[src/rtl/my_axil_pkg.sv]
// Shared types and helpers for the AXI4-Lite register slice.
package my_axil_pkg;

  typedef enum logic [1:0] {
    SLICE_BYPASS = 2'd0,
    SLICE_SIMPLE = 2'd1,
    SLICE_SKID   = 2'd2
  } slice_mode_e;

  localparam logic [1:0] RESP_OKAY   = 2'b00;
  localparam logic [1:0] RESP_SLVERR = 2'b10;

  function automatic int axil_strb_w(input int data_w);
    return data_w / 8;
  endfunction

endpackage

[src/rtl/my_axil_if.sv]
// AXI4-Lite bundle with master/slave views.
interface my_axil_if #(
  parameter int ADDR_W = 32,
  parameter int DATA_W = 32
);
  import my_axil_pkg::*;

  localparam int STRB_W = axil_strb_w(DATA_W);

  logic              awvalid;
  logic              awready;
  logic [ADDR_W-1:0] awaddr;
  logic [2:0]        awprot;
  logic              wvalid;
  logic              wready;
  logic [DATA_W-1:0] wdata;
  logic [STRB_W-1:0] wstrb;
  logic              bvalid;
  logic              bready;
  logic [1:0]        bresp;
  logic              arvalid;
  logic              arready;
  logic [ADDR_W-1:0] araddr;
  logic [2:0]        arprot;
  logic              rvalid;
  logic              rready;
  logic [DATA_W-1:0] rdata;
  logic [1:0]        rresp;

  modport master (
    output awvalid, awaddr, awprot, wvalid, wdata, wstrb, bready,
           arvalid, araddr, arprot, rready,
    input  awready, wready, bvalid, bresp, arready, rvalid, rdata, rresp
  );

  modport slave (
    input  awvalid, awaddr, awprot, wvalid, wdata, wstrb, bready,
           arvalid, araddr, arprot, rready,
    output awready, wready, bvalid, bresp, arready, rvalid, rdata, rresp
  );

endinterface

[src/rtl/my_axil_skid_buf.sv]
// Generic valid/ready slice: bypass, one-entry register or two-entry skid buffer.
module my_axil_skid_buf
  import my_axil_pkg::*;
#(
  parameter int          WIDTH = 32,
  parameter slice_mode_e MODE  = SLICE_SKID
) (
  input  logic             clk,
  input  logic             rst_n,
  input  logic             in_valid,
  output logic             in_ready,
  input  logic [WIDTH-1:0] in_data,
  output logic             out_valid,
  input  logic             out_ready,
  output logic [WIDTH-1:0] out_data
);

  if (MODE == SLICE_BYPASS) begin : g_bypass
    logic unused_clk;
    assign unused_clk = clk ^ rst_n;
    assign out_valid  = in_valid;
    assign out_data   = in_data;
    assign in_ready   = out_ready;

  end else if (MODE == SLICE_SIMPLE) begin : g_simple
    logic             full_p0;
    logic             rdy_p0;
    logic [WIDTH-1:0] data_p0;
    logic             in_hs;
    logic             out_hs;
    logic             full_nxt;

    assign in_hs  = in_valid & rdy_p0;
    assign out_hs = full_p0 & out_ready;

    always_comb begin
      full_nxt = full_p0;
      if (in_hs)       full_nxt = 1'b1;
      else if (out_hs) full_nxt = 1'b0;
    end

    // stage p0: single holding register
    always_ff @(posedge clk or negedge rst_n) begin
      if (!rst_n) begin
        full_p0 <= 1'b0;
        rdy_p0  <= 1'b0;
        data_p0 <= '0;
      end else begin
        full_p0 <= full_nxt;
        rdy_p0  <= ~full_nxt;
        if (in_hs) data_p0 <= in_data;
      end
    end

    assign out_valid = full_p0;
    assign out_data  = data_p0;
    assign in_ready  = rdy_p0;

  end else begin : g_skid
    typedef enum logic [1:0] {EMPTY, ONE, TWO} skid_state_e;

    skid_state_e      state_p0;
    skid_state_e      state_nxt;
    logic             rdy_p0;
    logic [WIDTH-1:0] main_p0;
    logic [WIDTH-1:0] skid_p0;
    logic             in_hs;
    logic             out_hs;
    logic             load_main;
    logic             main_from_skid;
    logic             load_skid;

    assign in_hs  = in_valid & rdy_p0;
    assign out_hs = (state_p0 != EMPTY) & out_ready;

    always_comb begin
      state_nxt      = state_p0;
      load_main      = 1'b0;
      main_from_skid = 1'b0;
      load_skid      = 1'b0;
      case (state_p0)
        EMPTY: if (in_hs) begin
          state_nxt = ONE;
          load_main = 1'b1;
        end
        ONE: begin
          if (in_hs && out_hs) begin
            load_main = 1'b1;
          end else if (in_hs) begin
            state_nxt = TWO;
            load_skid = 1'b1;
          end else if (out_hs) begin
            state_nxt = EMPTY;
          end
        end
        TWO: if (out_hs) begin
          state_nxt      = ONE;
          load_main      = 1'b1;
          main_from_skid = 1'b1;
        end
        default: state_nxt = EMPTY;
      endcase
    end

    // stage p0: main register plus skid overflow
    always_ff @(posedge clk or negedge rst_n) begin
      if (!rst_n) begin
        state_p0 <= EMPTY;
        rdy_p0   <= 1'b0;
        main_p0  <= '0;
        skid_p0  <= '0;
      end else begin
        state_p0 <= state_nxt;
        rdy_p0   <= (state_nxt != TWO);
        if (load_main) main_p0 <= main_from_skid ? skid_p0 : in_data;
        if (load_skid) skid_p0 <= in_data;
      end
    end

    assign out_valid = (state_p0 != EMPTY);
    assign out_data  = main_p0;
    assign in_ready  = rdy_p0;
  end

endmodule

[src/rtl/my_axil_reg_slice.sv]
// AXI4-Lite register slice, per-channel bypass/simple/skid.
// Optional handshake counters with MY_AXIL_SLICE_STATS_EN.
module my_axil_reg_slice
  import my_axil_pkg::*;
#(
  parameter int          ADDR_W  = 32,
  parameter int          DATA_W  = 32,
  parameter slice_mode_e AW_MODE = SLICE_SKID,
  parameter slice_mode_e W_MODE  = SLICE_SKID,
  parameter slice_mode_e B_MODE  = SLICE_SIMPLE,
  parameter slice_mode_e AR_MODE = SLICE_SKID,
  parameter slice_mode_e R_MODE  = SLICE_SKID
) (
  input  logic      clk,
  input  logic      rst_n,
  my_axil_if.slave  s_axil,
  my_axil_if.master m_axil
`ifdef MY_AXIL_SLICE_STATS_EN
  ,
  output logic [31:0] wr_cnt,
  output logic [31:0] rd_cnt
`endif
);

  localparam int STRB_W = axil_strb_w(DATA_W);
  localparam int AX_W   = ADDR_W + 3;
  localparam int W_W    = DATA_W + STRB_W;
  localparam int R_W    = DATA_W + 2;

  logic [AX_W-1:0] aw_out;
  logic [AX_W-1:0] ar_out;
  logic [W_W-1:0]  w_out;
  logic [R_W-1:0]  r_out;

  my_axil_skid_buf #(.WIDTH(AX_W), .MODE(AW_MODE)) u_aw (
    .clk       (clk),
    .rst_n     (rst_n),
    .in_valid  (s_axil.awvalid),
    .in_ready  (s_axil.awready),
    .in_data   ({s_axil.awaddr, s_axil.awprot}),
    .out_valid (m_axil.awvalid),
    .out_ready (m_axil.awready),
    .out_data  (aw_out)
  );
  assign m_axil.awaddr = aw_out[AX_W-1:3];
  assign m_axil.awprot = aw_out[2:0];

  my_axil_skid_buf #(.WIDTH(W_W), .MODE(W_MODE)) u_w (
    .clk       (clk),
    .rst_n     (rst_n),
    .in_valid  (s_axil.wvalid),
    .in_ready  (s_axil.wready),
    .in_data   ({s_axil.wdata, s_axil.wstrb}),
    .out_valid (m_axil.wvalid),
    .out_ready (m_axil.wready),
    .out_data  (w_out)
  );
  assign m_axil.wdata = w_out[W_W-1:STRB_W];
  assign m_axil.wstrb = w_out[STRB_W-1:0];

  // Response channels run slave-to-master
  my_axil_skid_buf #(.WIDTH(2), .MODE(B_MODE)) u_b (
    .clk       (clk),
    .rst_n     (rst_n),
    .in_valid  (m_axil.bvalid),
    .in_ready  (m_axil.bready),
    .in_data   (m_axil.bresp),
    .out_valid (s_axil.bvalid),
    .out_ready (s_axil.bready),
    .out_data  (s_axil.bresp)
  );

  my_axil_skid_buf #(.WIDTH(AX_W), .MODE(AR_MODE)) u_ar (
    .clk       (clk),
    .rst_n     (rst_n),
    .in_valid  (s_axil.arvalid),
    .in_ready  (s_axil.arready),
    .in_data   ({s_axil.araddr, s_axil.arprot}),
    .out_valid (m_axil.arvalid),
    .out_ready (m_axil.arready),
    .out_data  (ar_out)
  );
  assign m_axil.araddr = ar_out[AX_W-1:3];
  assign m_axil.arprot = ar_out[2:0];

  my_axil_skid_buf #(.WIDTH(R_W), .MODE(R_MODE)) u_r (
    .clk       (clk),
    .rst_n     (rst_n),
    .in_valid  (m_axil.rvalid),
    .in_ready  (m_axil.rready),
    .in_data   ({m_axil.rdata, m_axil.rresp}),
    .out_valid (s_axil.rvalid),
    .out_ready (s_axil.rready),
    .out_data  (r_out)
  );
  assign s_axil.rdata = r_out[R_W-1:2];
  assign s_axil.rresp = r_out[1:0];

`ifdef MY_AXIL_SLICE_STATS_EN
  // stage p0: upstream completion counters, wrap naturally
  always_ff @(posedge clk or negedge rst_n) begin
    if (!rst_n) begin
      wr_cnt <= '0;
      rd_cnt <= '0;
    end else begin
      if (s_axil.bvalid && s_axil.bready) wr_cnt <= wr_cnt + 32'd1;
      if (s_axil.rvalid && s_axil.rready) rd_cnt <= rd_cnt + 32'd1;
    end
  end
`endif

endmodule

[src/flat_wrapper.sv]
// flat-port wrapper written by rule: the top's interface ports become plain ports
module my_axil_reg_slice_flat import my_axil_pkg::*;
#(
  parameter int          ADDR_W  = 32,
  parameter int          DATA_W  = 32,
  parameter slice_mode_e AW_MODE = SLICE_SKID,
  parameter slice_mode_e W_MODE  = SLICE_SKID,
  parameter slice_mode_e B_MODE  = SLICE_SIMPLE,
  parameter slice_mode_e AR_MODE = SLICE_SKID,
  parameter slice_mode_e R_MODE  = SLICE_SKID
)
  (clk, rst_n, s_axil_awvalid, s_axil_awaddr, s_axil_awprot, s_axil_wvalid, s_axil_wdata, s_axil_wstrb, s_axil_bready, s_axil_arvalid, s_axil_araddr, s_axil_arprot, s_axil_rready, s_axil_awready, s_axil_wready, s_axil_bvalid, s_axil_bresp, s_axil_arready, s_axil_rvalid, s_axil_rdata, s_axil_rresp, m_axil_awvalid, m_axil_awaddr, m_axil_awprot, m_axil_wvalid, m_axil_wdata, m_axil_wstrb, m_axil_bready, m_axil_arvalid, m_axil_araddr, m_axil_arprot, m_axil_rready, m_axil_awready, m_axil_wready, m_axil_bvalid, m_axil_bresp, m_axil_arready, m_axil_rvalid, m_axil_rdata, m_axil_rresp);
  my_axil_if #(.ADDR_W(ADDR_W), .DATA_W(DATA_W)) s_axil_i ();
  my_axil_if #(.ADDR_W(ADDR_W), .DATA_W(DATA_W)) m_axil_i ();
  input  logic clk;
  input  logic rst_n;
  input wire logic [$bits(s_axil_i.awvalid)-1:0] s_axil_awvalid;
  input wire logic [$bits(s_axil_i.awaddr)-1:0] s_axil_awaddr;
  input wire logic [$bits(s_axil_i.awprot)-1:0] s_axil_awprot;
  input wire logic [$bits(s_axil_i.wvalid)-1:0] s_axil_wvalid;
  input wire logic [$bits(s_axil_i.wdata)-1:0] s_axil_wdata;
  input wire logic [$bits(s_axil_i.wstrb)-1:0] s_axil_wstrb;
  input wire logic [$bits(s_axil_i.bready)-1:0] s_axil_bready;
  input wire logic [$bits(s_axil_i.arvalid)-1:0] s_axil_arvalid;
  input wire logic [$bits(s_axil_i.araddr)-1:0] s_axil_araddr;
  input wire logic [$bits(s_axil_i.arprot)-1:0] s_axil_arprot;
  input wire logic [$bits(s_axil_i.rready)-1:0] s_axil_rready;
  output wire logic [$bits(s_axil_i.awready)-1:0] s_axil_awready;
  output wire logic [$bits(s_axil_i.wready)-1:0] s_axil_wready;
  output wire logic [$bits(s_axil_i.bvalid)-1:0] s_axil_bvalid;
  output wire logic [$bits(s_axil_i.bresp)-1:0] s_axil_bresp;
  output wire logic [$bits(s_axil_i.arready)-1:0] s_axil_arready;
  output wire logic [$bits(s_axil_i.rvalid)-1:0] s_axil_rvalid;
  output wire logic [$bits(s_axil_i.rdata)-1:0] s_axil_rdata;
  output wire logic [$bits(s_axil_i.rresp)-1:0] s_axil_rresp;
  output wire logic [$bits(m_axil_i.awvalid)-1:0] m_axil_awvalid;
  output wire logic [$bits(m_axil_i.awaddr)-1:0] m_axil_awaddr;
  output wire logic [$bits(m_axil_i.awprot)-1:0] m_axil_awprot;
  output wire logic [$bits(m_axil_i.wvalid)-1:0] m_axil_wvalid;
  output wire logic [$bits(m_axil_i.wdata)-1:0] m_axil_wdata;
  output wire logic [$bits(m_axil_i.wstrb)-1:0] m_axil_wstrb;
  output wire logic [$bits(m_axil_i.bready)-1:0] m_axil_bready;
  output wire logic [$bits(m_axil_i.arvalid)-1:0] m_axil_arvalid;
  output wire logic [$bits(m_axil_i.araddr)-1:0] m_axil_araddr;
  output wire logic [$bits(m_axil_i.arprot)-1:0] m_axil_arprot;
  output wire logic [$bits(m_axil_i.rready)-1:0] m_axil_rready;
  input wire logic [$bits(m_axil_i.awready)-1:0] m_axil_awready;
  input wire logic [$bits(m_axil_i.wready)-1:0] m_axil_wready;
  input wire logic [$bits(m_axil_i.bvalid)-1:0] m_axil_bvalid;
  input wire logic [$bits(m_axil_i.bresp)-1:0] m_axil_bresp;
  input wire logic [$bits(m_axil_i.arready)-1:0] m_axil_arready;
  input wire logic [$bits(m_axil_i.rvalid)-1:0] m_axil_rvalid;
  input wire logic [$bits(m_axil_i.rdata)-1:0] m_axil_rdata;
  input wire logic [$bits(m_axil_i.rresp)-1:0] m_axil_rresp;
  assign s_axil_i.awvalid = s_axil_awvalid;
  assign s_axil_i.awaddr = s_axil_awaddr;
  assign s_axil_i.awprot = s_axil_awprot;
  assign s_axil_i.wvalid = s_axil_wvalid;
  assign s_axil_i.wdata = s_axil_wdata;
  assign s_axil_i.wstrb = s_axil_wstrb;
  assign s_axil_i.bready = s_axil_bready;
  assign s_axil_i.arvalid = s_axil_arvalid;
  assign s_axil_i.araddr = s_axil_araddr;
  assign s_axil_i.arprot = s_axil_arprot;
  assign s_axil_i.rready = s_axil_rready;
  assign s_axil_awready = s_axil_i.awready;
  assign s_axil_wready = s_axil_i.wready;
  assign s_axil_bvalid = s_axil_i.bvalid;
  assign s_axil_bresp = s_axil_i.bresp;
  assign s_axil_arready = s_axil_i.arready;
  assign s_axil_rvalid = s_axil_i.rvalid;
  assign s_axil_rdata = s_axil_i.rdata;
  assign s_axil_rresp = s_axil_i.rresp;
  assign m_axil_awvalid = m_axil_i.awvalid;
  assign m_axil_awaddr = m_axil_i.awaddr;
  assign m_axil_awprot = m_axil_i.awprot;
  assign m_axil_wvalid = m_axil_i.wvalid;
  assign m_axil_wdata = m_axil_i.wdata;
  assign m_axil_wstrb = m_axil_i.wstrb;
  assign m_axil_bready = m_axil_i.bready;
  assign m_axil_arvalid = m_axil_i.arvalid;
  assign m_axil_araddr = m_axil_i.araddr;
  assign m_axil_arprot = m_axil_i.arprot;
  assign m_axil_rready = m_axil_i.rready;
  assign m_axil_i.awready = m_axil_awready;
  assign m_axil_i.wready = m_axil_wready;
  assign m_axil_i.bvalid = m_axil_bvalid;
  assign m_axil_i.bresp = m_axil_bresp;
  assign m_axil_i.arready = m_axil_arready;
  assign m_axil_i.rvalid = m_axil_rvalid;
  assign m_axil_i.rdata = m_axil_rdata;
  assign m_axil_i.rresp = m_axil_rresp;
  my_axil_reg_slice #(.ADDR_W(ADDR_W), .DATA_W(DATA_W), .AW_MODE(AW_MODE), .W_MODE(W_MODE), .B_MODE(B_MODE), .AR_MODE(AR_MODE), .R_MODE(R_MODE)) u_core (.clk(clk), .rst_n(rst_n), .s_axil(s_axil_i), .m_axil(m_axil_i));
endmodule
[config.mk]
export PLATFORM = ihp-sg13g2
export DESIGN_NAME = my_axil_reg_slice_flat
export DESIGN_NICKNAME = d
export VERILOG_FILES = /design/src/rtl/my_axil_pkg.sv /design/src/rtl/my_axil_if.sv /design/src/rtl/my_axil_skid_buf.sv /design/src/rtl/my_axil_reg_slice.sv /design/src/flat_wrapper.sv
export SDC_FILE = /design/constraint.sdc
export NUM_CORES = 1
export LEC_CHECK = 0
export BUFFER_PORTS_ARGS = -buffer_cell sg13g2_buf_2
export CAP_MARGIN = 5
export CORE_UTILIZATION = 59
export CTS_BUF_LIST = sg13g2_buf_4 sg13g2_buf_8 sg13g2_buf_16
export CTS_CLUSTER_SIZE = 4
export DETAILED_ROUTE_END_ITERATION = 6
export PLACE_DENSITY = 0.88
export SETUP_SLACK_MARGIN = 0.4
export SLEW_MARGIN = 20
export SYNTH_ARGS = -nofsm -noshare
export SYNTH_HDL_FRONTEND = slang
export SYNTH_SLANG_ARGS = --single-unit
[constraint.sdc]
create_clock -name clk -period 2.5 [get_ports clk]
set_input_delay 0.25 -clock clk [delete_from_list [all_inputs] [get_ports clk]]
set_output_delay 0.25 -clock clk [all_outputs]
set_load 0.005 [all_outputs]
---- Word level (Yosys, flattened, before mapping) ----
Index checks and enable logic that the tools add are counted.
cells by class
  add/subtract/negate cells ............... 0
  eq/ne operators ......................... 12
  divide/modulo/power cells ............... 0
  order comparisons ....................... 0
  multiply operators ...................... 0
  bitwise gates (word level) .............. 11
  reduce and logical (&&, ||, !) cells .... 12
  multiplexer cells ....................... 58
  shifts and indexed selects .............. 0
operators by type and width
  cell                number
  $mux 35             2
  $mux 2              20
  $mux 36             1
  $mux 34             1
  $mux 1              26
  $pmux 2 s3          4
  $pmux 1 s3          4
  $and 1x1->1         10
  $eq 2x1->1 const B  4
  $eq 2x2->1 const B  4
  $logic_not 2->1     4
  $ne 2x2->1 const B  4
  $reduce_bool 2->1   4
  $logic_and 1x1->1   4
  $not 1->1           1
storage, ports and cells
  register bits ........................... 296
  bits in latches ......................... 0
  memories kept ........................... 0
  RAM bits ................................ 0
  ROM bits ................................ 0
  logic and storage cells ................. 112
  output and inout port bits .............. 152
  input port bits ......................... 154

---- Depth between registers and ports, before layout ----
Gate-level depths: netlist (run 1).
  depth in word-level cells ............... 7
  gate-level depth with buffers ........... 8
  mapped depth without buffers ............ 4

---- Modules after synthesis ----
A second synthesis (run 1) with hierarchy kept.
unflattened totals
  cell total of the unflattened synthesis .. 839
  area, all modules ....................... 24066.2 µm²
by module, submodules not included
  module                              cells an instance  seq. area each (µm²)  area an instance (µm²)  instances
  my_axil_skid_buf (u_core.u_ar ...)  207                3576.2                5934.9                  2
  my_axil_skid_buf (u_core.u_w)       212                3674.2                6139.9                  1
  my_axil_skid_buf (u_core.u_r)       202                3478.2                5782.5                  1
  my_axil_skid_buf (u_core.u_b)       11                 196.0                 273.9                   1

---- Least setup slack after synthesis (run 1) ----
OpenSTA, ideal clock, no wires.
  kind .................................... input to register
  from .................................... in m_axil_arready
  to ...................................... reg u_core.u_ar.g_skid.main_p0[10] (netlist: u_core.u_ar.out_data[10])
  arrival time ............................ 0.956 ns
  buffers on the path ..................... 4
  required time ........................... 2.378 ns
  setup time .............................. 0.122 ns
  slack ................................... 1.423 ns
  stages .................................. 8
  cells stage by stage .................... buf_8 -> nand3b_1 -> buf_4 -> o21ai_1 -> a21oi_2 -> buf_8 -> buf_16 -> mux2_1
between the ends
  longest elaborated chain between the ends .. 4
  elaborated cells on any way between the ends .. 7
  classes of those cells .................. mux: 5; bitwise: 1; reduce/logical: 1
RTL lines
  item                                         RTL line                                         source
  from (decl)                                  flat_wrapper.sv:51                               input wire logic [$bits(m_axil_i.arready)-1:0] m_axil_arready;
  $and 1x1->1 *                                my_axil_skid_buf.sv:74                           assign out_hs = (state_p0 != EMPTY) & out_ready;
  $logic_and 1x1->1 or $mux 1 (tied branches)  my_axil_skid_buf.sv:87, my_axil_skid_buf.sv:96
  $mux 1, on equally long branches             my_axil_skid_buf.sv:87, my_axil_skid_buf.sv:81
  $pmux 1 s3 or $mux 35 (tied branches)        my_axil_skid_buf.sv:81, my_axil_skid_buf.sv:115
  to (signal assigned)                         my_axil_skid_buf.sv:115                          if (load_main) main_p0 <= main_from_skid ? skid_p0 : in_data;
  to (decl)                                    my_axil_skid_buf.sv:65                           logic [WIDTH-1:0] main_p0;
Mark *: on every way between the ends. The rest lies on a longest branch, timed or not.
A chain may end at the register's enable or synchronous reset.

---- Final worst setup path (run 1) ----
  from .................................... in s_axil_rready
  to ...................................... reg u_core.u_r.g_skid.skid_p0[6]
between the ends
  longest elaborated chain between the ends .. 4
RTL lines
  item                  RTL line                 source
  from (decl)           flat_wrapper.sv:27       input wire logic [$bits(s_axil_i.rready)-1:0] s_axil_rready;
  $and 1x1->1           my_axil_skid_buf.sv:74
  $logic_and 1x1->1     my_axil_skid_buf.sv:87   if (in_hs && out_hs) begin
  $mux 1                my_axil_skid_buf.sv:87
  $mux 1                my_axil_skid_buf.sv:81   case (state_p0)
  to (signal assigned)  my_axil_skid_buf.sv:116  if (load_skid) skid_p0 <= in_data;
  to (decl)             my_axil_skid_buf.sv:66   logic [WIDTH-1:0] skid_p0;
Every way passes these cells.

==> results by stage, run 1 <==
Synth:
- The number of nets in the synthesized netlist is 990.
- The summed instance area of the synthesized netlist is 23810 um2.
- Counting flops and latches in the post-synthesis netlist gives 296.
- The top-area cell type share of the netlist area is 60.91%.
- The number of instances in the synthesized netlist is 836.
- The biggest area contributor in the post-synthesis netlist is dfrbpq_1.
- The number of distinct library cells after synthesis is 27.
- By instance count, the leading cell after synthesis is mux2_1.
- The dominant register cell in the synthesized netlist is dfrbpq_1.
- The average instance area after synthesis is 28.48 um2.
- Yosys attributes the largest share of cell area to dfrbpq_1 61%, mux2_1 32%, buf_8 1.8%.
- The warning count from the yosys run is 1.
- The part of the Yosys area used for sequential elements is 60.91%.
- The commonest cells after synthesis are 425 x mux2_1, 296 x dfrbpq_1, 18 x buf_8, 15 x buf_2, 12 x buf_4.

Drt:
- The average wire per cell in the routed design is 38.61 um.
- The number of routed nets with antenna violations is 0.
- The total number of vias is 8495.
- The average via count per standard cell is 6.535.
- The pre-antenna-repair detailed-routing pass consisted of 5 iterations.
- For this block, the initial DRC count from the detailed router was 525.
- For this run, design rule violations remaining after detail routing come to 0.
- The final layout contains routed wiring with a total length of 50.19 mm.

Placed design:
- Input and output buffers added on the ports amount to 305.
- The final weighted congestion in routability-driven placement is 0.5491.
- The HPWL reported at the end of detailed placement is 33.96 mm.
- The minimum setup slack after placement is 0.7652 ns.

STA:
- The setup violation total in the final timing report is 0.
- Setup repair after global routing left no endpoint under its margin.
- The worst-case hold slack is 0.04250 ns.
- The final critical path takes up 73.10% of the cycle.
- After routing, the total negative slack on setup checks comes to 0 ns.
- The number of max-fanout violations in the final report was 1.
- The number of endpoints with negative hold slack in the final report is 0.
- The worst-margin pin slew is 0.6028 ns.
- For this run, the top clock speed supported by timing is 0.5472 GHz.
- The final setup skew is 0.005828 ns.
- The worst setup slack after layout is 0.6724 ns.
- The max-slew violation count is 0.
- After layout, the minimum clock period comes to 1.828 ns.
- The relative max-transition margin is 75.96%.

Setup path:
- The data arrival time at the worst-slack endpoint is 2.09 ns.
- The worst reg2reg path depth is 5.
- Of all nets on the critical path, the largest fanout is 8.
- The kind of capture point of the worst setup path is a flop.
- The setup slack of the worst register-to-register path is 0.79 ns.
- In this run the critical register-to-register path is captured at u_core.u_r.g_skid.skid_p0[6].
- The data required time at the worst endpoint is 2.76 ns.
- The kind of critical path is input port to flop.
- The start of the worst register-to-register path is u_core.u_r.g_skid.state_p0[0].
- The worst setup path is launched from an input port.

Pwr:
- The worst-case IR drop observed on VDD is 0.009777 V.
- For this design the ratio of total power to cell area is 708.4 nW/um2.
- Summed over all cells, the static leakage comes to 0.8912 uW.

Floorplan:
- For this configuration, the core starts out at a cell density of 60.51%.
- From left edge to right edge, the die measures 235.9 um.
- The height of the chip is 235.9 um.
- The tapcell count is 0.
- The placeable core area is 39340 um2.
- The full die area is 55640 um2.
- The total I/O pin count is 306.
- In this run the core area contains 52 standard-cell rows.

Final layout:
- The diode insertion count for antenna repair is 0.
- Compared with the post-synthesis result, the final layout area differs by 29.40%.
- The post-route core utilization is 78.30%.
- The post-route netlist has 31.85% of its cells at a drive strength greater than 1.
- Counting the fill cells in the layout gives 1203.
- The total number of nets in the final design is 1450.

Min path:
- Along the worst hold path, the cell count comes to 2.
- The hold path endpoint is u_core.u_w.g_skid.state_p0[1].
- The worst hold path class is input port to flop.
- The hold path startpoint is m_axil_wready.

Clock network:
- The clock-pin transition on the worst setup and hold timing paths is 0.02 ns.
- The number of gates given a new drive strength after cts is 0.
- The H-tree was split into 4 levels.
- TritonCTS built the clock tree.
- Counting the buffers created by CTS gives 91.
- The buffer levels on the longest clock path is 3.
- The root buffer selected by CTS is buf_8.
- After clock tree synthesis, the setup repair step added 0 buffers.
- The clock sink count is 296.
- The number of hold buffers added after CTS is 1.
- The clock reaches the later pin of the worst-skew pair after 0.39 ns.

GRT:
- Summed over all layers, the global routing overflow is 0.
- The pin count of the biggest net entering global routing is 17.
- The via count of the first global-routing pass is 9255.
- The initial antenna violation count was 0.
- The first global-routing pass estimated 74.42 mm of wire.
- The global router's overall resource usage is 11.74%.

Run:
- Max-cap violations in this run came to 0.

Run status:
- The flow ran to the end, but the final reports show violations.
- The checks that failed: max-fanout violations.
## layout by cell type (no fill, tap or decap), drive strengths merged
cell | netlist | final
a21o | 1 | 1
a21oi | 6 | 6
a221oi | 1 | 1
and2 | 1 | 1
buf | 52 | 515
dfrbpq | 296 | 296
dlygate4sd3 | 0 | 1
inv | 5 | 5
mux2 | 425 | 425
nand2 | 7 | 7
nand2b | 6 | 6
nand3 | 2 | 2
nand3b | 4 | 4
nor2 | 8 | 8
nor2b | 6 | 6
nor3 | 1 | 1
nor4 | 2 | 2
o21ai | 6 | 6
or2 | 6 | 6
xnor2 | 1 | 1
## layout make-up
type	count	area (um2)	area share (%)
repair buffers	419	3636	11.80
clock buffers	97	4378	14.21
multi-input cells	483	8265	26.83
flip-flops and latches	296	14500	47.07
inverters	5	27.22	0.08834
## worst max-delay path by stage
stage,cells after the start,slack [ns],from,end
after floorplan,8,1.42,m_axil_arready,u_core.u_ar.out_data[10]
after global placement,6,0.85,s_axil_rready,u_core.u_r.g_skid.skid_p0[9]
after detailed placement,6,0.77,s_axil_rready,u_core.u_r.g_skid.skid_p0[6]
after CTS,7,0.73,s_axil_rready,u_core.u_r.g_skid.skid_p0[6]
after global routing,7,0.62,s_axil_rready,u_core.u_r.g_skid.skid_p0[6]
final,7,0.67,s_axil_rready,u_core.u_r.g_skid.skid_p0[6]
## stage by stage
stage	power [uW]	area, um2	std cells
global route	22500	30810	1300
floorplan	12650	23810	836
CTS	21870	30810	1300
global placement	13950	26410	1202
finish	21820	30810	1300
detailed placement	14110	26410	1202
## report_power, final
part / total, uW / switching (uW) / internal, uW
registers: 10500 / 945 / 9570
clock network: 7560 / 1980 / 5580
logic: 3760 / 1390 / 2360
## metal layers
layer	part of all wire, %	vias up	global-route usage [%]	wire length [um]
Metal1	-	4185	-	-
Metal2	56	4111	30.89	28260
Metal3	41	196	17.04	20460
Metal4	2.9	3	0.4536	1446
Metal5	0.048	-	0	24
## critical path, stage by stage
cell	delay, ns
dlygate4sd3_1	0.36
buf_2	0.10
nand2b_1	0.12
nor3_1	0.49
buf_4	0.29
buf_1	0.25
mux2_1	0.23
## cell families after synthesis
family | after synthesis | synth area share [%]
AO/OA/AOI/OAI | 14 | 0.6173
flip-flops | 296 | 60.91
buffers and inverters | 57 | 4.375
XOR/XNOR | 1 | 0.06097
multiplexers | 425 | 32.39
AND/OR/NAND/NOR | 43 | 1.646
## flip-flops by register name, summed over array words and instances, names as in the netlist, 2 cells and up
name                         flops
u_core.u_ar.g_skid.state_p0      2
u_core.u_r.g_skid.skid_p0       34
u_core.u_ar.out_data            35
u_core.u_aw.g_skid.skid_p0      35
u_core.u_ar.g_skid.skid_p0      35
u_core.u_aw.g_skid.state_p0      2
u_core.u_r.g_skid.state_p0       2
u_core.u_w.g_skid.state_p0       2
u_core.u_w.g_skid.skid_p0       36
u_core.u_b.out_data              2
u_core.u_w.out_data             36
u_core.u_r.out_data             34
u_core.u_aw.out_data            35
No activity file was read; power rests on OpenSTA's default activity.
==> run 2: changes to the inputs <==
- CORE_UTILIZATION: 59 -> 49
- PLACE_DENSITY: 0.88 -> 0.78
- clock period: 2.5 -> 1.5 ns (I/O delays scaled with it)
==> results by stage, run 2 (synthesized netlist as in run 1, its figures left out) <==
Run status:
- Status: finished, violations left (unchanged).
- Violated checks: max-fanout violations (unchanged).

Final layout:
- The count of non-filler cells in the finished layout is 1508 (was 1300).
- The total number of nets in the final design is 1658 (was 1450).
- The post-route core utilization is 72.70% (was 78.30%).
- The area overhead of the layout relative to synthesis is 44.65% (was 29.40%).
- The most common cell after layout, fill and taps aside is mux2_1 (unchanged).
- The proportion of layout cells with a drive suffix above 1 is 34.15% (was 31.85%).
- The diode insertion count for antenna repair is 0 (unchanged).
- The number of fill cells is 1596 (was 1203).
- Most frequent cells in the layout: 425 x mux2_1, 348 x buf_2, 286 x dfrbpq_1 (was 425 x mux2_1, 310 x buf_2, 296 x dfrbpq_1).

Clock network:
- The TritonCTS buffer count is 91 (unchanged).
- The root buffer selected by CTS is buf_8 (unchanged).
- The clock sink count is 296 (unchanged).
- The buffer levels on the longest clock path is 3 (unchanged).
- The H-tree depth is 4 (unchanged).
- The clock insertion delay at the later pin of the skew report came to 0.41 ns (was 0.39 ns).
- The clock-pin transition on the worst setup and hold timing paths was 0.02 ns (about the same).
- The CTS tree is built (unchanged).

Drt:
- The total number of vias is 9179 (was 8495).
- The post-detailed-route DRC marker count is 0 (unchanged).
- The Metal2 wire length is 29.88 mm (was 28.26 mm).
- The total routed wirelength is 52.96 mm (was 50.19 mm).
- The number of routed nets with antenna violations is 0 (unchanged).
- The starting DRC count in detailed routing was 434 (was 525).
- The average wire per cell in the routed design is 35.12 um (was 38.61 um).
- The first-pass iteration count of the detailed router is 4 (was 5).
- The routed wire length on Metal3 is 21.75 mm (was 20.46 mm).
- The average via count per standard cell is 6.087 (was 6.535).
- The total Metal4 wirelength after detailed routing is 1.312 mm (was 1.446 mm).

STA:
- The worst-margin pin slew was 0.2612 ns (was 0.6028 ns).
- The share of the clock period used by the worst path is 77.48%.
- The number of max-fanout violations in the final report was 1 (unchanged).
- RSZ-0062 raised after global routing: true (was false).
- The aggregate negative setup slack is 0 ns (unchanged).
- The number of endpoints with negative hold slack in the final report is 0 (unchanged).
- The max-slew violation count is 0 (unchanged).
- The final setup skew came to 0.02198 ns (was 0.005828 ns).
- The worst-case hold slack came to 0.05757 ns (was 0.04250 ns).
- The relative max-transition margin was 89.58% (was 75.96%).
- The setup violation total in the final timing report was 0 (unchanged).
- Static timing analysis puts the maximum clock frequency at 0.8604 GHz.
- The time the final worst path needs with I/O delays and setup is 1.162 ns.

Pwr:
- The peak supply drop is 0.01793 V (was 0.009777 V).
- The power per unit of standard cell area is 1081 nW/um2 (was 708.4 nW/um2).
- The standby leakage power is 1.248 uW (was 0.8912 uW).

Placed design:
- The number of I/O port buffers came to 305 (unchanged).
- The HPWL reported at the end of detailed placement came to 34.31 mm (was 33.96 mm).
- The final weighted congestion in routability-driven placement is 0.5506 (was 0.5491).
- The total instance count after detailed placement is 1219 (was 1202).

Floorplan:
- The total I/O pin count is 306 (unchanged).
- The chip width is 255.4 um (was 235.9 um).
- The number of core rows is 57 (was 52).
- The initial core utilization is 50.26% (was 60.51%).
- The placeable core area is 47370 um2 (was 39340 um2).
- The height of the chip is 255.4 um (was 235.9 um).
- The full die area is 65240 um2 (was 55640 um2).
- The tapcell count is 0 (unchanged).

Setup path:
- The kind of launch point of the worst setup path is a flop (was input port).
- The kind of capture point of the worst setup path is a flop (unchanged).
- The worst flop-to-flop path endpoint was u_core.u_r.out_data[0] (was u_core.u_r.g_skid.skid_p0[6]).
- The data arrival time at the worst-slack endpoint is 1.44 ns (was 2.09 ns).
- The worst reg2reg path depth is 7 (was 5).
- The kind of critical path is flop to flop (was input port to flop).
- The data required time at the worst endpoint is 1.78 ns (was 2.76 ns).
- The setup slack of the worst register-to-register path is 0.34 ns (was 0.79 ns).
- The maximum fanout along the worst path is 5 (was 8).
- The start of the worst register-to-register path was u_core.u_r.in_ready (was u_core.u_r.g_skid.state_p0[0]).

GRT:
- The initial antenna violation count was 0 (unchanged).
- The global router's overall resource usage came to 10.29% (was 11.74%).
- The total congestion overflow was 0 (unchanged).
- The via count of the first global-routing pass was 10070 (was 9255).
- The pin count of the biggest net entering global routing is 17 (unchanged).
- The wire length of the first global-routing pass is 77.42 mm (was 74.42 mm).

Min path:
- The worst hold path class is input port to flop (unchanged).
- The hold path endpoint is u_core.u_ar.g_skid.state_p0[0] (was u_core.u_w.g_skid.state_p0[1]).
- The hold path startpoint was s_axil_arvalid (was m_axil_wready).
- The depth of the worst hold-timing path was 4 (was 2).

Run:
- The total of max-cap violations was 0 (unchanged).
[run 2: changes by cell type in the layout (fill, tap and decap cells not counted), sizes merged]
| cell | before | now |
|---|---|---|
| buf | 515 | 575 |
| dlygate4sd3 | 1 | 149 |
[run 2: what timing repair did]
action,4_1_cts,5_1_grt
hold buffers,149,0
pin swaps,5,12
endpoints found under the setup margin,233,208
endpoints found under the hold margin,155,0
resized for setup,63,53
setup buffers,15,28
[run 2: worst max-delay path: stages (launching register included)]
cell and delay [ns]:
dfrbpq_2 0.19, nand2_2 0.06, nor2_2 0.05, a221oi_1 0.18
buf_4 0.18, buf_8 0.09, buf_4 0.10, mux2_1 0.17
[run 2: worst max path at each step]
| stage | startpoint | to | slack, ns | depth (start not counted) |
|---|---|---|---|---|
| floorplan | u_core.u_aw.g_skid.state_p0[1] | u_core.u_aw.out_data[10] | 0.48 | 7 |
| global placement | s_axil_awvalid | u_core.u_aw.out_data[8] | 0.25 | 7 |
| detailed placement | s_axil_awvalid | u_core.u_aw.g_skid.skid_p0[5] | 0.24 | 6 |
| CTS | u_core.u_w.g_skid.state_p0[0] | u_core.u_w.g_skid.skid_p0[10] | 0.36 | 6 |
| global route | u_core.u_r.in_ready | u_core.u_r.out_data[32] | 0.31 | 7 |
| finish | u_core.u_r.in_ready | u_core.u_r.out_data[0] | 0.34 | 7 |
[run 2: where the power goes]
group | switching [uW] | internal (uW) | total (uW)
Sequential | 1510 | 16000 | 17500
Combinational | 2500 | 4700 | 7200
Clock | 3280 | 9300 | 12600
[run 2: metrics by stage]
step,worst slack [ns],instance area (um2),total power (uW)
final,0.3378,34440,37240
after global routing,0.3088,34440,38480
after CTS,0.3598,33870,36690
after detailed placement,0.2352,26710,23660
after global placement,0.2504,26710,23450
after floorplan,0.4821,23810,21080
[run 2: per-layer routing]
layer | share of wire, % | track usage, % | up-vias
Metal5 | 0.026 | 0 | -
Metal4 | 2.5 | 0.3917 | 4
Metal3 | 41 | 15.16 | 143
Metal2 | 56 | 26.87 | 4442
Metal1 | - | - | 4590
[run 2: area by class of cell]
cell class	count	area [um2]	share of cell area, %
flip-flops and latches	296	14520	42.16
multi-input cells	483	8314	24.14
inverters	5	27.22	0.07903
clock buffers	97	4378	12.71
repair buffers	627	7200	20.91
==> run 3: changes to the inputs <==
- ABC_AREA: unset -> 1
- CORE_UTILIZATION: 49 -> 56
- PLACE_DENSITY: 0.78 -> 0.82
- clock period: 1.5 -> 1.1 ns (I/O delays scaled with it)
==> results by stage, run 3 <==
GRT:
- The initial antenna violation count is 0 (unchanged).
- The pin count of the biggest net entering global routing is 17 (unchanged).
- The global router's overall resource usage came to 17.59% (was 10.29%).
- The via count of the first global-routing pass came to 16920 (was 10070).
- The total congestion overflow is 0 (unchanged).
- The wire length of the first global-routing pass is 134.4 mm (was 77.42 mm).

Synth:
- The average instance area after synthesis is 15.73 um2 (was 28.48 um2).
- The number of nets in the synthesized netlist is 1918 (was 990).
- The summed instance area of the synthesized netlist is 27750 um2 (was 23810 um2).
- The warning count from the yosys run came to 1 (unchanged).
- Main area contributors after synthesis: dfrbpq_1 52%, nand2_1 14%, nand3_1 9.3% (was dfrbpq_1 61%, mux2_1 32%, buf_8 1.8%).
- The post-synthesis cell type with the largest combined area is dfrbpq_1 (unchanged).
- The count of state elements after synthesis is 296 (unchanged).
- The cell with the most instances after synthesis is nand2_1 (was mux2_1).
- The dominant register cell in the synthesized netlist is dfrbpq_1 (unchanged).
- The number of distinct library cells after synthesis is 20 (was 27).
- The number of instances in the synthesized netlist is 1764 (was 836).
- List of most frequent post-synthesis cells: 549 x nand2_1, 296 x dfrbpq_1, 284 x nand3_1, 178 x nand2_2, 152 x inv_1 (was 425 x mux2_1, 296 x dfrbpq_1, 18 x buf_8, 15 x buf_2, 12 x buf_4).
- The top-area cell type share of the netlist area was 52.25% (was 60.91%).
- The part of the Yosys area used for sequential elements is 52.25% (was 60.91%).

Clock network:
- The clock-pin transition on the worst setup and hold timing paths came to 0.03 ns (was 0.02 ns).
- The H-tree depth came to 4 (unchanged).
- The TritonCTS buffer count came to 91 (unchanged).
- The clock sink count was 296 (unchanged).
- The buffer levels on the longest clock path is 3 (unchanged).
- The clock insertion delay at the later pin of the skew report was 0.41 ns (about the same).
- The root buffer selected by CTS was buf_8 (unchanged).
- The CTS tree was built (unchanged).

Run status:
- Violated checks: max-fanout violations, negative setup slack (was max-fanout violations).
- Status: finished, violations left (unchanged).

Run:
- The total of max-cap violations is 0 (unchanged).

Setup path:
- The maximum fanout along the worst path is 3 (was 5).
- The kind of critical path is flop to flop (unchanged).
- The data arrival time at the worst-slack endpoint is 1.50 ns (was 1.44 ns).
- The data required time at the worst endpoint was 1.37 ns (was 1.78 ns).
- The kind of launch point of the worst setup path is a flop (unchanged).
- The kind of capture point of the worst setup path is a flop (unchanged).

STA:
- The time the final worst path needs with I/O delays and setup was 1.227 ns (was 1.162 ns).
- The final setup skew is 0.01029 ns (was 0.02198 ns).
- The number of endpoints with negative hold slack in the final report came to 0 (unchanged).
- The share of the clock period used by the worst path is 111.5% (was 77.48%).
- The setup violation total in the final timing report came to 118 (was 0).
- The worst setup slack after layout is -0.1269 ns (was 0.3378 ns).
- The number of max-fanout violations in the final report came to 1 (unchanged).
- The worst-case hold slack is 0.06819 ns (was 0.05757 ns).
- The highest achievable clock rate is 0.8151 GHz (was 0.8604 GHz).
- The max-slew violation count came to 0 (unchanged).
- RSZ-0062 raised after global routing: true (unchanged).
- The worst-margin pin slew came to 0.2921 ns (was 0.2612 ns).
- The relative max-transition margin is 88.35% (was 89.58%).

Floorplan:
- The full die area came to 66360 um2 (was 65240 um2).
- The total I/O pin count is 306 (unchanged).
- The height of the chip is 257.6 um (was 255.4 um).
- The tapcell count is 0 (unchanged).
- The number of core rows came to 58 (was 57).
- The chip width is 257.6 um (was 255.4 um).
- The placeable core area is 48720 um2 (was 47370 um2).
- The initial core utilization is 56.96% (was 50.26%).

Pwr:
- The standby leakage power is 0.9120 uW (was 1.248 uW).
- The peak supply drop is 0.01573 V (was 0.01793 V).
- The power per unit of standard cell area is 1241 nW/um2 (was 1081 nW/um2).

Final layout:
- The most common cell after layout, fill and taps aside is nand2_2 (was mux2_1).
- The proportion of layout cells with a drive suffix above 1 is 47.05% (was 34.15%).
- Most frequent cells in the layout: 457 x nand2_2, 314 x buf_2, 284 x nand3_1 (was 425 x mux2_1, 348 x buf_2, 286 x dfrbpq_1).
- The area overhead of the layout relative to synthesis came to 65.25% (was 44.65%).
- The diode insertion count for antenna repair is 0 (unchanged).
- The total number of nets in the final design came to 2848 (was 1658).
- The final non-filler cell area is 45860 um2 (was 34440 um2).
- The number of fill cells is 702 (was 1596).

Drt:
- The average wire per cell in the routed design is 44.20 um (was 35.12 um).
- The number of routed nets with antenna violations is 0 (unchanged).
- The total routed wirelength came to 120.0 mm (was 52.96 mm).
- The post-detailed-route DRC marker count came to 0 (unchanged).
- The first-pass iteration count of the detailed router is 5 (was 4).
- The total number of vias is 19920 (was 9179).
- The average via count per standard cell came to 7.341 (was 6.087).
- The starting DRC count in detailed routing is 2983 (was 434).

Placed design:
- The final weighted congestion in routability-driven placement is 0.5618 (was 0.5506).
- The HPWL reported at the end of detailed placement is 44.57 mm (was 34.31 mm).
- The number of I/O port buffers is 305 (unchanged).
- The total placed instance area is 30950 um2 (was 26710 um2).

Min path:
- The worst hold path class is input port to flop (unchanged).
## run 3: cell count changes in the layout (fill, tap and decap cells not counted), sizes merged, moves of 4 or more
cell    previous run  this run
mux2             425         2
nand2              7       727
or2                6         0
nand3              2       284
buf              575       912
o21ai              6       148
nand3b             4         0
inv                5       175
## run 3: cell families (layout without fill, tap and decap cells)
family / after synthesis / count (layout) / share of synthesized area, %
and+or+nand+nor: 1027 / 1027 / 31.18
DFF: 296 / 296 / 52.25
buffers and inverters: 287 / 1237 / 11.47
AOI/OAI and AO/OA: 152 / 152 / 4.969
muxes: 2 / 2 / 0.1308
## run 3: report_power, final
| part | internal [uW] | switching [uW] |
|---|---|---|
| registers | 21300 | 2750 |
| logic | 7460 | 7200 |
| clock network | 12700 | 5420 |
| total | 41500 | 15400 |
## run 3: stage by stage
| stage | power, uW | utilization (%) | std cells | setup slack, ns | TNS (ns) |
|---|---|---|---|---|---|
| 3_3_place_gp | 29480 | 63.53 | 2214 | 0.05641 | 0 |
| 4_1_cts | 49330 | 84.58 | 2563 | 0.1207 | 0 |
| 6_report | 56900 | 94.12 | 2714 | -0.1269 | -2.725 |
| 5_1_grt | 57970 | 94.12 | 2714 | -0.1694 | -6.761 |
| 2_1_floorplan | 26880 | - | 1764 | 0.2361 | 0 |
| 3_5_place_dp | 29910 | 63.53 | 2214 | -0.0001739 | -0.0001739 |
## run 3: cell type report
cell class | count | area (um2) | share of cell area, %
inverters | 159 | 921.7 | 2.010
clock inverters | 16 | 87.09 | 0.1899
repair buffers | 965 | 14610 | 31.87
multi-input cells | 1181 | 11120 | 24.26
flip-flops and latches | 296 | 14730 | 32.13
clock buffers | 97 | 4378 | 9.547
## run 3: metal layers
metal	vias up	track usage [%]	routed length, um
Metal3	2585	22.51	42470
Metal2	9526	46.62	53320
Metal4	106	4.178	23550
Metal1	7706	-	-
Metal5	-	0	634
## run 3: final timing paths
check / start / endpoint / slack [ns] / depth (start not counted)
setup / recovery: u_core.u_ar.g_skid.state_p0[0] / u_core.u_ar.g_skid.state_p0[0] / -0.13 / 10
hold / removal: m_axil_wready / u_core.u_w.out_data[6] / 0.07 / 5
setup reg to reg: u_core.u_ar.g_skid.state_p0[0] / u_core.u_ar.g_skid.state_p0[0] / -0.13 / 10
hold reg to reg: u_core.u_w.g_skid.skid_p0[9] / u_core.u_w.g_skid.skid_p0[9] / 0.29 / 2
max in group asynchronous: rst_n / u_core.u_ar.out_data[31] / 0.58 / 4
min in group asynchronous: rst_n / u_core.u_b.in_ready / 0.16 / 3
## run 3: worst max-delay path: stages, from the launching register on
cell,delay [ns]
dfrbpq_2,0.21
nand2_2,0.12
nor2_2,0.11
buf_1,0.09
buf_1,0.07
buf_1,0.08
buf_1,0.09
buf_1,0.08
buf_2,0.08
buf_1,0.07
o21ai_1,0.08
## run 3: repair_timing
action / CTS / global route
setup buffers: 86 / 151
hold buffers: 150 / 0
pin swaps: 72 / 94
gates resized for setup: 382 / 496
endpoints found under the hold margin: 287 / 0
endpoints found under the setup margin: 442 / 444
gates cloned: 0 / 0
